**src/rtl/sparse_mask_pkg.sv**
```systemverilog
// Shared types and helpers for the sparse-operand mask path (operand matcher and index decoder).
package sparse_mask_pkg;

  typedef enum logic {
    IDLE = 1'b0,
    EMIT = 1'b1
  } state_e;

  localparam int DEFAULT_MASK_LENGTH = 8;
  localparam int MAX_MASK_LENGTH     = 64;

  // Position of the lowest set bit; 0 when the mask is all-zero.
  function automatic int lowest_set_bit(input logic [MAX_MASK_LENGTH-1:0] mask);
    int pos;
    pos = 0;
    for (int i = MAX_MASK_LENGTH - 1; i >= 0; i--) begin
      if (mask[i]) pos = i;
    end
    return pos;
  endfunction

endpackage

```
**src/rtl/lowest_bit_encoder.sv**
```systemverilog
// Priority encoder: index of the lowest set bit of a mask, plus a found flag.
module lowest_bit_encoder
  import sparse_mask_pkg::*;
#(
  parameter int BITMASK_LENGTH = DEFAULT_MASK_LENGTH,
  parameter int INDEX_WIDTH    = $clog2(BITMASK_LENGTH)
) (
  input  logic [BITMASK_LENGTH-1:0] mask_i,
  output logic [INDEX_WIDTH-1:0]    index_o,
  output logic                      found_o
);

  assign index_o = INDEX_WIDTH'(lowest_set_bit(MAX_MASK_LENGTH'(mask_i)));
  assign found_o = |mask_i;

endmodule

```
**src/rtl/sparse_mask_index_decoder.sv**
```systemverilog
// Walks a sparse-operand bitmask and emits one set-bit index per beat (valid/ready).
// Optional macro SPARSE_MASK_DECODER_BACK_TO_BACK_EN lets a new mask load on the final beat.
module sparse_mask_index_decoder
  import sparse_mask_pkg::*;
#(
  parameter int BITMASK_LENGTH = DEFAULT_MASK_LENGTH,
  parameter int INDEX_WIDTH    = $clog2(BITMASK_LENGTH)
) (
  input  logic                      clock,
  input  logic                      reset,
  input  logic                      ivalid,
  output logic                      oready,
  input  logic [BITMASK_LENGTH-1:0] bitmask,
  output logic                      ovalid,
  input  logic                      iready,
  output logic [INDEX_WIDTH-1:0]    index,
  output logic [INDEX_WIDTH-1:0]    ordinal,
  output logic                      last,
  output logic                      empty
);

  localparam logic [BITMASK_LENGTH-1:0] ONE = BITMASK_LENGTH'(1);

  state_e                    state_q, state_d;
  logic [BITMASK_LENGTH-1:0] residual_q, residual_d;
  logic [INDEX_WIDTH-1:0]    ordinal_q, ordinal_d;
  logic [INDEX_WIDTH-1:0]    low_idx;
  logic                      found;
  logic                      emit, single, accept, beat;

  lowest_bit_encoder #(
    .BITMASK_LENGTH(BITMASK_LENGTH),
    .INDEX_WIDTH   (INDEX_WIDTH)
  ) u_enc (
    .mask_i (residual_q),
    .index_o(low_idx),
    .found_o(found)
  );

  assign emit   = (state_q == EMIT);
  // x & (x-1) drops the lowest set bit; zero result means at most one bit was set.
  assign single = ((residual_q & (residual_q - ONE)) == '0);

  assign ovalid  = emit;
  assign index   = low_idx;
  assign ordinal = ordinal_q;
  assign last    = emit && single;
  assign empty   = emit && !found;

`ifdef SPARSE_MASK_DECODER_BACK_TO_BACK_EN
  assign oready = !reset && (!emit || (last && iready));
`else
  assign oready = !reset && !emit;
`endif

  assign accept = ivalid && oready;
  assign beat   = ovalid && iready;

  always_comb begin
    state_d    = state_q;
    residual_d = residual_q;
    ordinal_d  = ordinal_q;
    if (accept) begin
      state_d    = EMIT;
      residual_d = bitmask;
      ordinal_d  = '0;
    end else if (beat) begin
      residual_d = residual_q & (residual_q - ONE);
      if (last) state_d = IDLE;
      else      ordinal_d = ordinal_q + INDEX_WIDTH'(1);
    end
  end

  always_ff @(posedge clock) begin
    if (reset) begin
      state_q    <= IDLE;
      residual_q <= '0;
      ordinal_q  <= '0;
    end else begin
      state_q    <= state_d;
      residual_q <= residual_d;
      ordinal_q  <= ordinal_d;
    end
  end

endmodule
```
**config.mk**
```make
export PLATFORM = asap7
export DESIGN_NAME = sparse_mask_index_decoder
export DESIGN_NICKNAME = d
export VERILOG_FILES = /design/src/rtl/sparse_mask_pkg.sv /design/src/rtl/lowest_bit_encoder.sv /design/src/rtl/sparse_mask_index_decoder.sv
export SDC_FILE = /design/constraint.sdc
export NUM_CORES = 1
export LEC_CHECK = 0
export ABC_AREA = 1
export BUFFER_PORTS_ARGS = -buffer_cell BUFx2_ASAP7_75t_R
export CORE_MARGIN = 1.2
export CORE_UTILIZATION = 45
export CORNER = WC
export DETAILED_ROUTE_END_ITERATION = 8
export PLACE_DENSITY = 0.69
export SYNTH_ARGS = -nofsm -noshare
export SYNTH_HDL_FRONTEND = slang
export SYNTH_HIERARCHICAL = 1
export SYNTH_MINIMUM_KEEP_SIZE = 0
export SYNTH_SLANG_ARGS = --single-unit
```
**constraint.sdc**
```tcl
# times in ps, capacitances in fF
create_clock -name clock -period 390 [get_ports clock]
set_input_delay 78 -clock clock [delete_from_list [all_inputs] [get_ports clock]]
set_output_delay 78 -clock clock [all_outputs]
set_load 0.5 [all_outputs]
```
==> results of run 1 <==
==> state kept, by name, indices dropped and copies added (netlist names) <==
register    flops
residual_q      8
ovalid          1
ordinal         3
==> cells by family (layout without fill, tap and decap cells) <==
group,count (synthesis),after routing,share of synthesized area
compound gates,34,34,0.2796
flops,12,12,0.2495
buf+inv,32,74,0.1143
simple gates,44,44,0.3243
fa+ha+maj,1,1,0.009356
xor+xnor,2,2,0.02287
==> report_power, final <==
part	switching (mW)	internal, mW
Sequential	0.00177	0.0307
Combinational	0.0179	0.0145
Clock	0.0101	0.00977
Total	0.0298	0.0550
==> final cells by class <==
cell class,count,area [um^2]
Tap cell,40,1.166
Multi-Input combinational cell,81,8.923
Timing Repair Buffer,39,2.887
Inverter,31,1.560
Fill cell,168,11.37
Clock buffer,4,0.3353
Sequential cell,12,3.499
==> cell usage in the layout, fill, tap and decap left out, drive strengths merged, types with 3 or more instances in the layout <==
master,count
AO21,3
DFFHQN,12
INV,31
AOI21,14
BUF,43
OA21,3
NAND2,23
AOI22,3
NOR2,13
AO32,4
OAI21,7
==> stage by stage <==
stage	std cells	setup slack, ps	total power [mW]	util	setup TNS [ps]
6_report	207	-56.16	0.08500	0.6176	-175.9
5_1_grt	207	-78.85	0.08839	0.6176	-323.5
4_1_cts	203	-53.59	0.08421	0.6069	-121.8
3_5_place_dp	192	5.163	0.06416	0.5765	0
3_3_place_gp	192	12.49	0.06373	0.5765	0
2_1_floorplan	125	29.01	0.05664	-	0
==> routing by layer <==
| layer | track usage | vias to the layer above |
|---|---|---|
| M1 | - | 479 |
| M2 | 0.1162 | 575 |
| M3 | 0.1219 | 60 |
| M4 | 0.02563 | 15 |
| M5 | 0.01408 | 0 |
| M6 | 0 | 0 |
| M7 | 0 | - |
==> worst reg2reg max path: cells and delay by family, from the launching register on <==
kind	cells	stage delay (ps)
buffers and inverters	4	116
AO/OA/AOI/OAI	4	101
flip-flops	1	95
AND/OR/NAND/NOR	3	79
==> worst max-delay path by stage <==
| stage | startpoint | to | slack [ps] |
|---|---|---|---|
| after floorplan | residual_q[2] | last | 29 |
| after global placement | residual_q[1] | last | 12 |
| after detailed placement | residual_q[1] | last | 5 |
| after CTS | residual_q[3] | last | -54 |
| after global routing | residual_q[2] | last | -79 |
| final | residual_q[2] | last | -56 |
==> what timing repair did <==
| item | CTS | global route |
|---|---|---|
| setup buffers | 7 | 4 |
| pin swaps | 6 | 11 |
| resized for setup | 4 | 1 |
| setup endpoints to repair | 5 | 8 |
==> flow_summary.ini, run 1 <==
[run_status]
status = finished, violations left
violations = negative setup slack

[critical_path]
path_buf_inv = 3
required_ps = 312
r2r_cells = 11
startpoint_type = flop
r2r-start = residual_q[3]
slowest_delay_ps = 96
path_max_fanout = 3
cp.arrival_ps = 368
r2r-end = ordinal[0]
crit_cells = 8
crit_chain = NAND2x1, BUFx3, OAI21x1, INVx1, AOI21x1, NAND2x1, NOR2x1, BUFx3
cp_top_family = flip-flops
crit_slowest_cell = DFFHQNx1
cp-end-kind = output port
r2r_slack_ps = -18
critPathKind = flop to output port

[timing]
period_share = 1.144
fin_hold_ws_ps = 43.56
worst_pin_slew_ps = 85.56
layout_min_cycle_time_ps = 446.2
relSlewSlack = 0.7326
final_hold_viol_count = 0
setup_viol = 6
setup_ws_ps = -56.16
rsz0062_at_grt = yes
drv_slew = 0
skew_ps = 5.181
max_freq_mhz = 2241

[final_layout]
finish.instance_area_um2 = 18.37
drive_gt1_frac = 0.4192
num-nets-final = 180
area_growth_pct = 30.98
antenna_cells = 0

[placement]
place_area_um2 = 17.15
port_buffers = 21
gp_congestion = 0.4585
place_hpwl_um = 231.2

[clock_network]
cts_root_buf = BUFx2
cts.sink_count = 12
cts_buffer_depth = 2
cts_buffers = 3
clkTransAtPathRegs_ps = 39
clk_latency_ps = 62
h-tree-depth = 1
hold_buffers = 0
cts_tree = built

[drt]
drtIter0Drc = 23
route.detailed.drc = 0
routed_via_density = 5.454
route.m4.wl_um = 27
routedWlPerCell_um = 1.357
first_pass_iters = 2
routed_wl_um = 281
ant_nets = 0
vias = 1129
m3WireLength_um = 144
top_layer = M5
wl_m2_um = 97

[worst_hold_path]
hp-class = input port to flop
hold_end = residual_q[5]
hold_start = bitmask[5]
hold_depth = 3

[die]
start_util = 0.4716
core_area_um2 = 29.74
die_h_um = 7.982
num_rows = 20
die_area_um2 = 63.71
pin_count = 22
die_w_um = 7.982

[synthesis]
synth.ff_latch_count = 12
synth_top_area_share = 0.2495
synth_top_flop_cell = DFFHQNx1
ys_seq_area_frac = 0.2495
synth.net_count = 137
avgSynthCellArea_um2 = 0.1122
synthMostInstantiatedCell = INVx1
synthCells = 125
ys_types = 25
synth_commonest_cells = INVx1 (23), NAND2x1 (19), AOI21x1 (14)
yosysTopAreaCell = DFFHQNx1
netlist_top_cells_area = DFFHQNx1 (25%), NAND2x1 (12%), AOI21x1 (12%), INVx1 (7.2%), NOR2x1 (6.9%)
synthArstFlopShare = 0
ys.warnings.count = 33
syn_area_um2 = 14.03

[grt]
grt_max_degree = 8
grt_usage = 0.05756
grt_pass1_vias = 1157
grt_overflow = 0
grt_pass1_wl_um = 494

[run]
cap_violations = 0

[power_and_ir_drop]
p_leak_nw = 237.5
powerDensity_nw_per_um2 = 4627
irDropWorstVdd_mv = 2.908
Note: power is estimated with default switching activity, not from simulation.
==> run 2, diff against run 1 <==
--- a/config.mk
+++ b/config.mk
@@ -5,15 +5,13 @@
 export SDC_FILE = /design/constraint.sdc
 export NUM_CORES = 1
 export LEC_CHECK = 0
-export ABC_AREA = 1
 export BUFFER_PORTS_ARGS = -buffer_cell BUFx2_ASAP7_75t_R
 export CORE_MARGIN = 1.2
 export CORE_UTILIZATION = 45
 export CORNER = WC
 export DETAILED_ROUTE_END_ITERATION = 8
-export PLACE_DENSITY = 0.69
+export PLACE_DENSITY = 0.7
+export SLEW_MARGIN = 0
 export SYNTH_ARGS = -nofsm -noshare
 export SYNTH_HDL_FRONTEND = slang
-export SYNTH_HIERARCHICAL = 1
-export SYNTH_MINIMUM_KEEP_SIZE = 0
 export SYNTH_SLANG_ARGS = --single-unit
==> flow_summary.ini, run 2 <==
[critical_path]
slowest_delay_ps = 99
crit_cells = 5
crit_slowest_cell = DFFHQNx1
r2r-start = residual_q[3]
r2r_cells = 8
cp.arrival_ps = 346
r2r_slack_ps = -11
path_buf_inv = 2
critPathKind = flop to output port
required_ps = 312
path_max_fanout = 4
cp_top_family = flip-flops
startpoint = residual_q[3]
crit_chain = AND5x2, AOI221x1, AO211x2, INVx4, BUFx6f
cp-end-kind = output port
startpoint_type = flop
crit_path_end = last
r2r-end = ordinal[2]

[timing]
setup_ws_ps = -33.92
drv_slew = 0
max_freq_mhz = 2359
fin_hold_ws_ps = 50.87
final_hold_viol_count = 0
skew_ps = 4.162
worst_pin_slew_ps = 85.88
setup_viol = 6
layout_min_cycle_time_ps = 423.9
rsz0062_at_grt = yes
timing.setup.tns_ps = -120.7
relSlewSlack = 0.7316
period_share = 1.087

[synthesis]
synth_commonest_cells = DFFHQNx1 (12), NAND2x1 (11), AO21x1 (10), INVx1 (10)
ys_seq_area_frac = 0.2906
synthCells = 101
synth.ff_latch_count = 12
synth_top_area_share = 0.2906
netlist_top_cells_area = DFFHQNx1 (29%), AOI21x1 (8.7%), NAND2x1 (8.0%), AO21x1 (7.3%), AND2x2 (6.5%)
ys.warnings.count = 1
ys_types = 27
synthArstFlopShare = 0
synth.net_count = 113
yosysTopAreaCell = DFFHQNx1
avgSynthCellArea_um2 = 0.1192
synthMostInstantiatedCell = DFFHQNx1
synth_top_flop_cell = DFFHQNx1
syn_area_um2 = 12.04

[drt]
ant_nets = 0
routed_wl_um = 254
drtIter0Drc = 16
routed_via_density = 5.790
vias = 1019
route.detailed.drc = 0
first_pass_iters = 2
routedWlPerCell_um = 1.443

[final_layout]
mostFrequentLayoutCells = BUFx2 (35), DFFHQNx1 (12), NAND2x1 (11)
final_common_cell = BUFx2
fin_util = 0.6415
final-instance-count-excl-fill = 176
area_growth_pct = 32.81
antenna_cells = 0
largest_register_ffs = 8
top_register = residual_q
drive_gt1_frac = 0.4929
num-nets-final = 154
fillers = 145

[worst_hold_path]
hp-class = input port to flop

[grt]
grt_usage = 0.05713
grt_overflow = 0
grt_pass1_vias = 985
grt_max_degree = 11
grt_pass1_wl_um = 428

[placement]
gp_congestion = 0.4717
dp_cells = 164
port_buffers = 21
place_hpwl_um = 196.4

[die]
start_util = 0.4830
die_area_um2 = 57.35
core_area_um2 = 24.93
num_rows = 18
die_w_um = 7.573
die_h_um = 7.573
pin_count = 22

[run_status]
status = finished, violations left
violations = negative setup slack

[power_and_ir_drop]
powerDensity_nw_per_um2 = 4535
irDropWorstVdd_mv = 1.950
total_power_uw = 72.54
p_leak_nw = 211.6

[clock_network]
clk_latency_ps = 60
cts.sink_count = 12
clkTransAtPathRegs_ps = 34
cts_tree = built
h-tree-depth = 1
cts_buffers = 3
cts_root_buf = BUFx2
hold_buffers = 0
cts_buffer_depth = 2

[run]
cap_violations = 0
-- run 2: cell count changes after synthesis, moves of 7 or more --
cell	change
NOR2x1	-10
AO21x1	+7
AND2x2	+8
AND3x1	+7
INVx1	-13
NAND2x1	-8
-- run 2: logic make-up after synthesis --
group	synth area share
simple gates	0.3390
compound gates	0.2567
buf+inv	0.1029
flops	0.2906
fa+ha+maj	0.01090
-- run 2: worst min-delay path, cell delays in order --
cell and delay (ps):
BUFx2 24, NAND2x1 18, AOI21x1 15
-- run 2: area by class of cell --
| cell class | instances | area (um^2) | area share |
|---|---|---|---|
| clock buffers | 3 | 0.2187 | 0.01367 |
| well taps | 36 | 1.050 | 0.06563 |
| multi-input cells | 71 | 7.305 | 0.4567 |
| repair buffers | 42 | 3.324 | 0.2078 |
| flip-flops and latches | 12 | 3.499 | 0.2188 |
| inverters | 12 | 0.5978 | 0.03737 |
-- run 2: timing repair --
action / in CTS / in global routing
pin swaps: 3 / 2
cloned: 0 / 0
setup buffers: 8 / 1
setup endpoints to repair: 5 / 6
resized for setup: 9 / 5
-- run 2: how the worst min path moves through the flow --
stage | to | startpoint | cells past startpoint
2_1_floorplan | residual_q[1] | bitmask[1] | 2
3_3_place_gp | ordinal[2] | ordinal[2] | 2
3_5_place_dp | ordinal[2] | ordinal[2] | 2
4_1_cts | residual_q[1] | bitmask[1] | 3
5_1_grt | residual_q[1] | bitmask[1] | 3
6_report | residual_q[6] | bitmask[6] | 3
-- run 2: through the flow --
stage,setup slack [ps],area (um^2)
after floorplan,7.095,12.04
after global placement,16.41,14.84
after detailed placement,12.58,14.84
after global routing,-46.15,15.99
after CTS,-36.02,15.82
final,-33.92,15.99
-- run 2: layer usage --
layer	share of wire	routed length (um)	vias to the layer above	track usage
M4	0.091	23	17	0.02491
M1	-	-	423	-
M2	0.39	99	526	0.1190
M3	0.46	116	53	0.1077
M6	0	0	0	0
M5	0.059	15	0	0.02845
M7	0	0	-	0
-- run 2: report_power, final --
part           internal [mW]  switching [mW]
registers             0.0304         0.00162
logic                 0.0142          0.0110
clock network        0.00617         0.00900
total                 0.0507          0.0216
==> run 3, diff against run 2 <==
==> constraint.sdc (replaced) <==
# times in ps, capacitances in fF
create_clock -name clock -period 390 [get_ports clock]
set_input_delay 39 -clock clock [delete_from_list [all_inputs] [get_ports clock]]
set_output_delay 39 -clock clock [all_outputs]
set_load 0.5 [all_outputs]
==> flow_summary.ini, run 3 (same netlist as run 2, synthesis figures left out) <==
[drt]
routed_via_density = 5.830
ant_nets = 0
routedWlPerCell_um = 1.386
route.detailed.drc = 0
drtIter0Drc = 19
first_pass_iters = 2
routed_wl_um = 237
vias = 997

[power_and_ir_drop]
clock_power_share = 0.210
powerDensity_nw_per_um2 = 4590
p_seq_frac = 0.451
p_leak_nw = 199.6
total_power_uw = 71.14
p_int_uw = 49.86
switching_share = 0.2964
netSwitchingPower_uw = 21.09
combPwrFrac = 0.339
irDropWorstVdd_mv = 1.831

[timing]
period_share = 1.010
skew_ps = 4.650
timing.setup.tns_ps = -4.069
relSlewSlack = 0.6930
setup_viol = 1
rsz0062_at_grt = yes
layout_min_cycle_time_ps = 394.1
setup_ws_ps = -4.069
final_hold_viol_count = 0
worst_pin_slew_ps = 98.25
max_freq_mhz = 2538
fin_hold_ws_ps = 13.35
drv_slew = 0

[final_layout]
final-instance-count-excl-fill = 171
top_register = residual_q
final_common_cell = BUFx2
num-nets-final = 149
mostFrequentLayoutCells = BUFx2 (35), DFFHQNx1 (12), NAND2x1 (11)
fillers = 158
drive_gt1_frac = 0.4741
antenna_cells = 0
area_growth_pct = 28.69
largest_register_ffs = 8

[die]
core_area_um2 = 24.93
num_rows = 18
die_area_um2 = 57.35
pin_count = 22
start_util = 0.4830
die_h_um = 7.573
die_w_um = 7.573

[critical_path]
required_ps = 351
path_max_fanout = 4
critPathKind = flop to output port
r2r_slack_ps = 11
cp-end-kind = output port
cp.arrival_ps = 355
startpoint_type = flop

[clock_network]
cts_root_buf = BUFx2
cts_buffer_depth = 2
clk_latency_ps = 60
hold_buffers = 0
cts_tree = built
clkTransAtPathRegs_ps = 31
cts_buffers = 3
cts.sink_count = 12
h-tree-depth = 1

[run_status]
violations = negative setup slack
status = finished, violations left

[run]
cap_violations = 0

[placement]
place_hpwl_um = 195.9
pre_cts_slack_ps = 17.04
gp_congestion = 0.4844
dp_cells = 163
port_buffers = 21

[grt]
grt_pass1_vias = 955
grt_overflow = 0
grt_usage = 0.05376
grt_pass1_wl_um = 404
grt_max_degree = 11

[worst_hold_path]
hp-class = input port to flop
[run 3: final timing paths]
check / from / endpoint / cells after the start
worst max-delay path: residual_q[2] / last / 6
worst min-delay path: bitmask[4] / residual_q[4] / 3
worst max register to register: residual_q[2] / ordinal[2] / 8
worst min register to register: ordinal[2] / ordinal[2] / 2
[run 3: worst max-delay path: stages, from the launching register on]
cell	delay, ps
DFFHQNx1	101
BUFx3	43
MAJx2	45
AOI21x1	19
AO211x2	47
INVx4	16
BUFx6f	25
[run 3: power groups by stage]
stage	combinational (mW)	sequential, mW	clock [mW]
floorplan	0.0165	0.0330	0
global placement	0.0226	0.0331	0
detailed placement	0.0227	0.0332	0
CTS	0.0240	0.0321	0.0152
global route	0.0256	0.0321	0.0165
finish	0.0241	0.0321	0.0149
[run 3: what timing repair did]
action / CTS / global route
setup endpoints to repair: 2 / 4
pin swaps: 3 / 3
gates resized for setup: 4 / 1
setup buffers: 4 / 1
gates cloned: 0 / 0
[run 3: cell type report]
type | count | area [um^2] | area share
Clock buffer | 3 | 0.2187 | 0.01411
Timing Repair Buffer | 37 | 2.829 | 0.1825
Tap cell | 36 | 1.050 | 0.06773
Sequential cell | 12 | 3.499 | 0.2258
Multi-Input combinational cell | 71 | 7.305 | 0.4713
Inverter | 12 | 0.5978 | 0.03857
[run 3: per-stage QoR]
stage / cell area [um^2] / utilization
after floorplan: 12.04 / -
after global placement: 14.77 / 0.5924
after detailed placement: 14.77 / 0.5924
after CTS: 15.40 / 0.6175
after global routing: 15.50 / 0.6216
final: 15.50 / 0.6216
[run 3: per-layer routing]
metal | vias to the layer above | routed length (um) | track usage
M1 | 413 | - | -
M2 | 526 | 95 | 0.1112
M3 | 42 | 106 | 0.09897
M4 | 16 | 17 | 0.01993
M5 | 0 | 17 | 0.03428
M6 | 0 | 0 | 0
M7 | - | 0 | 0
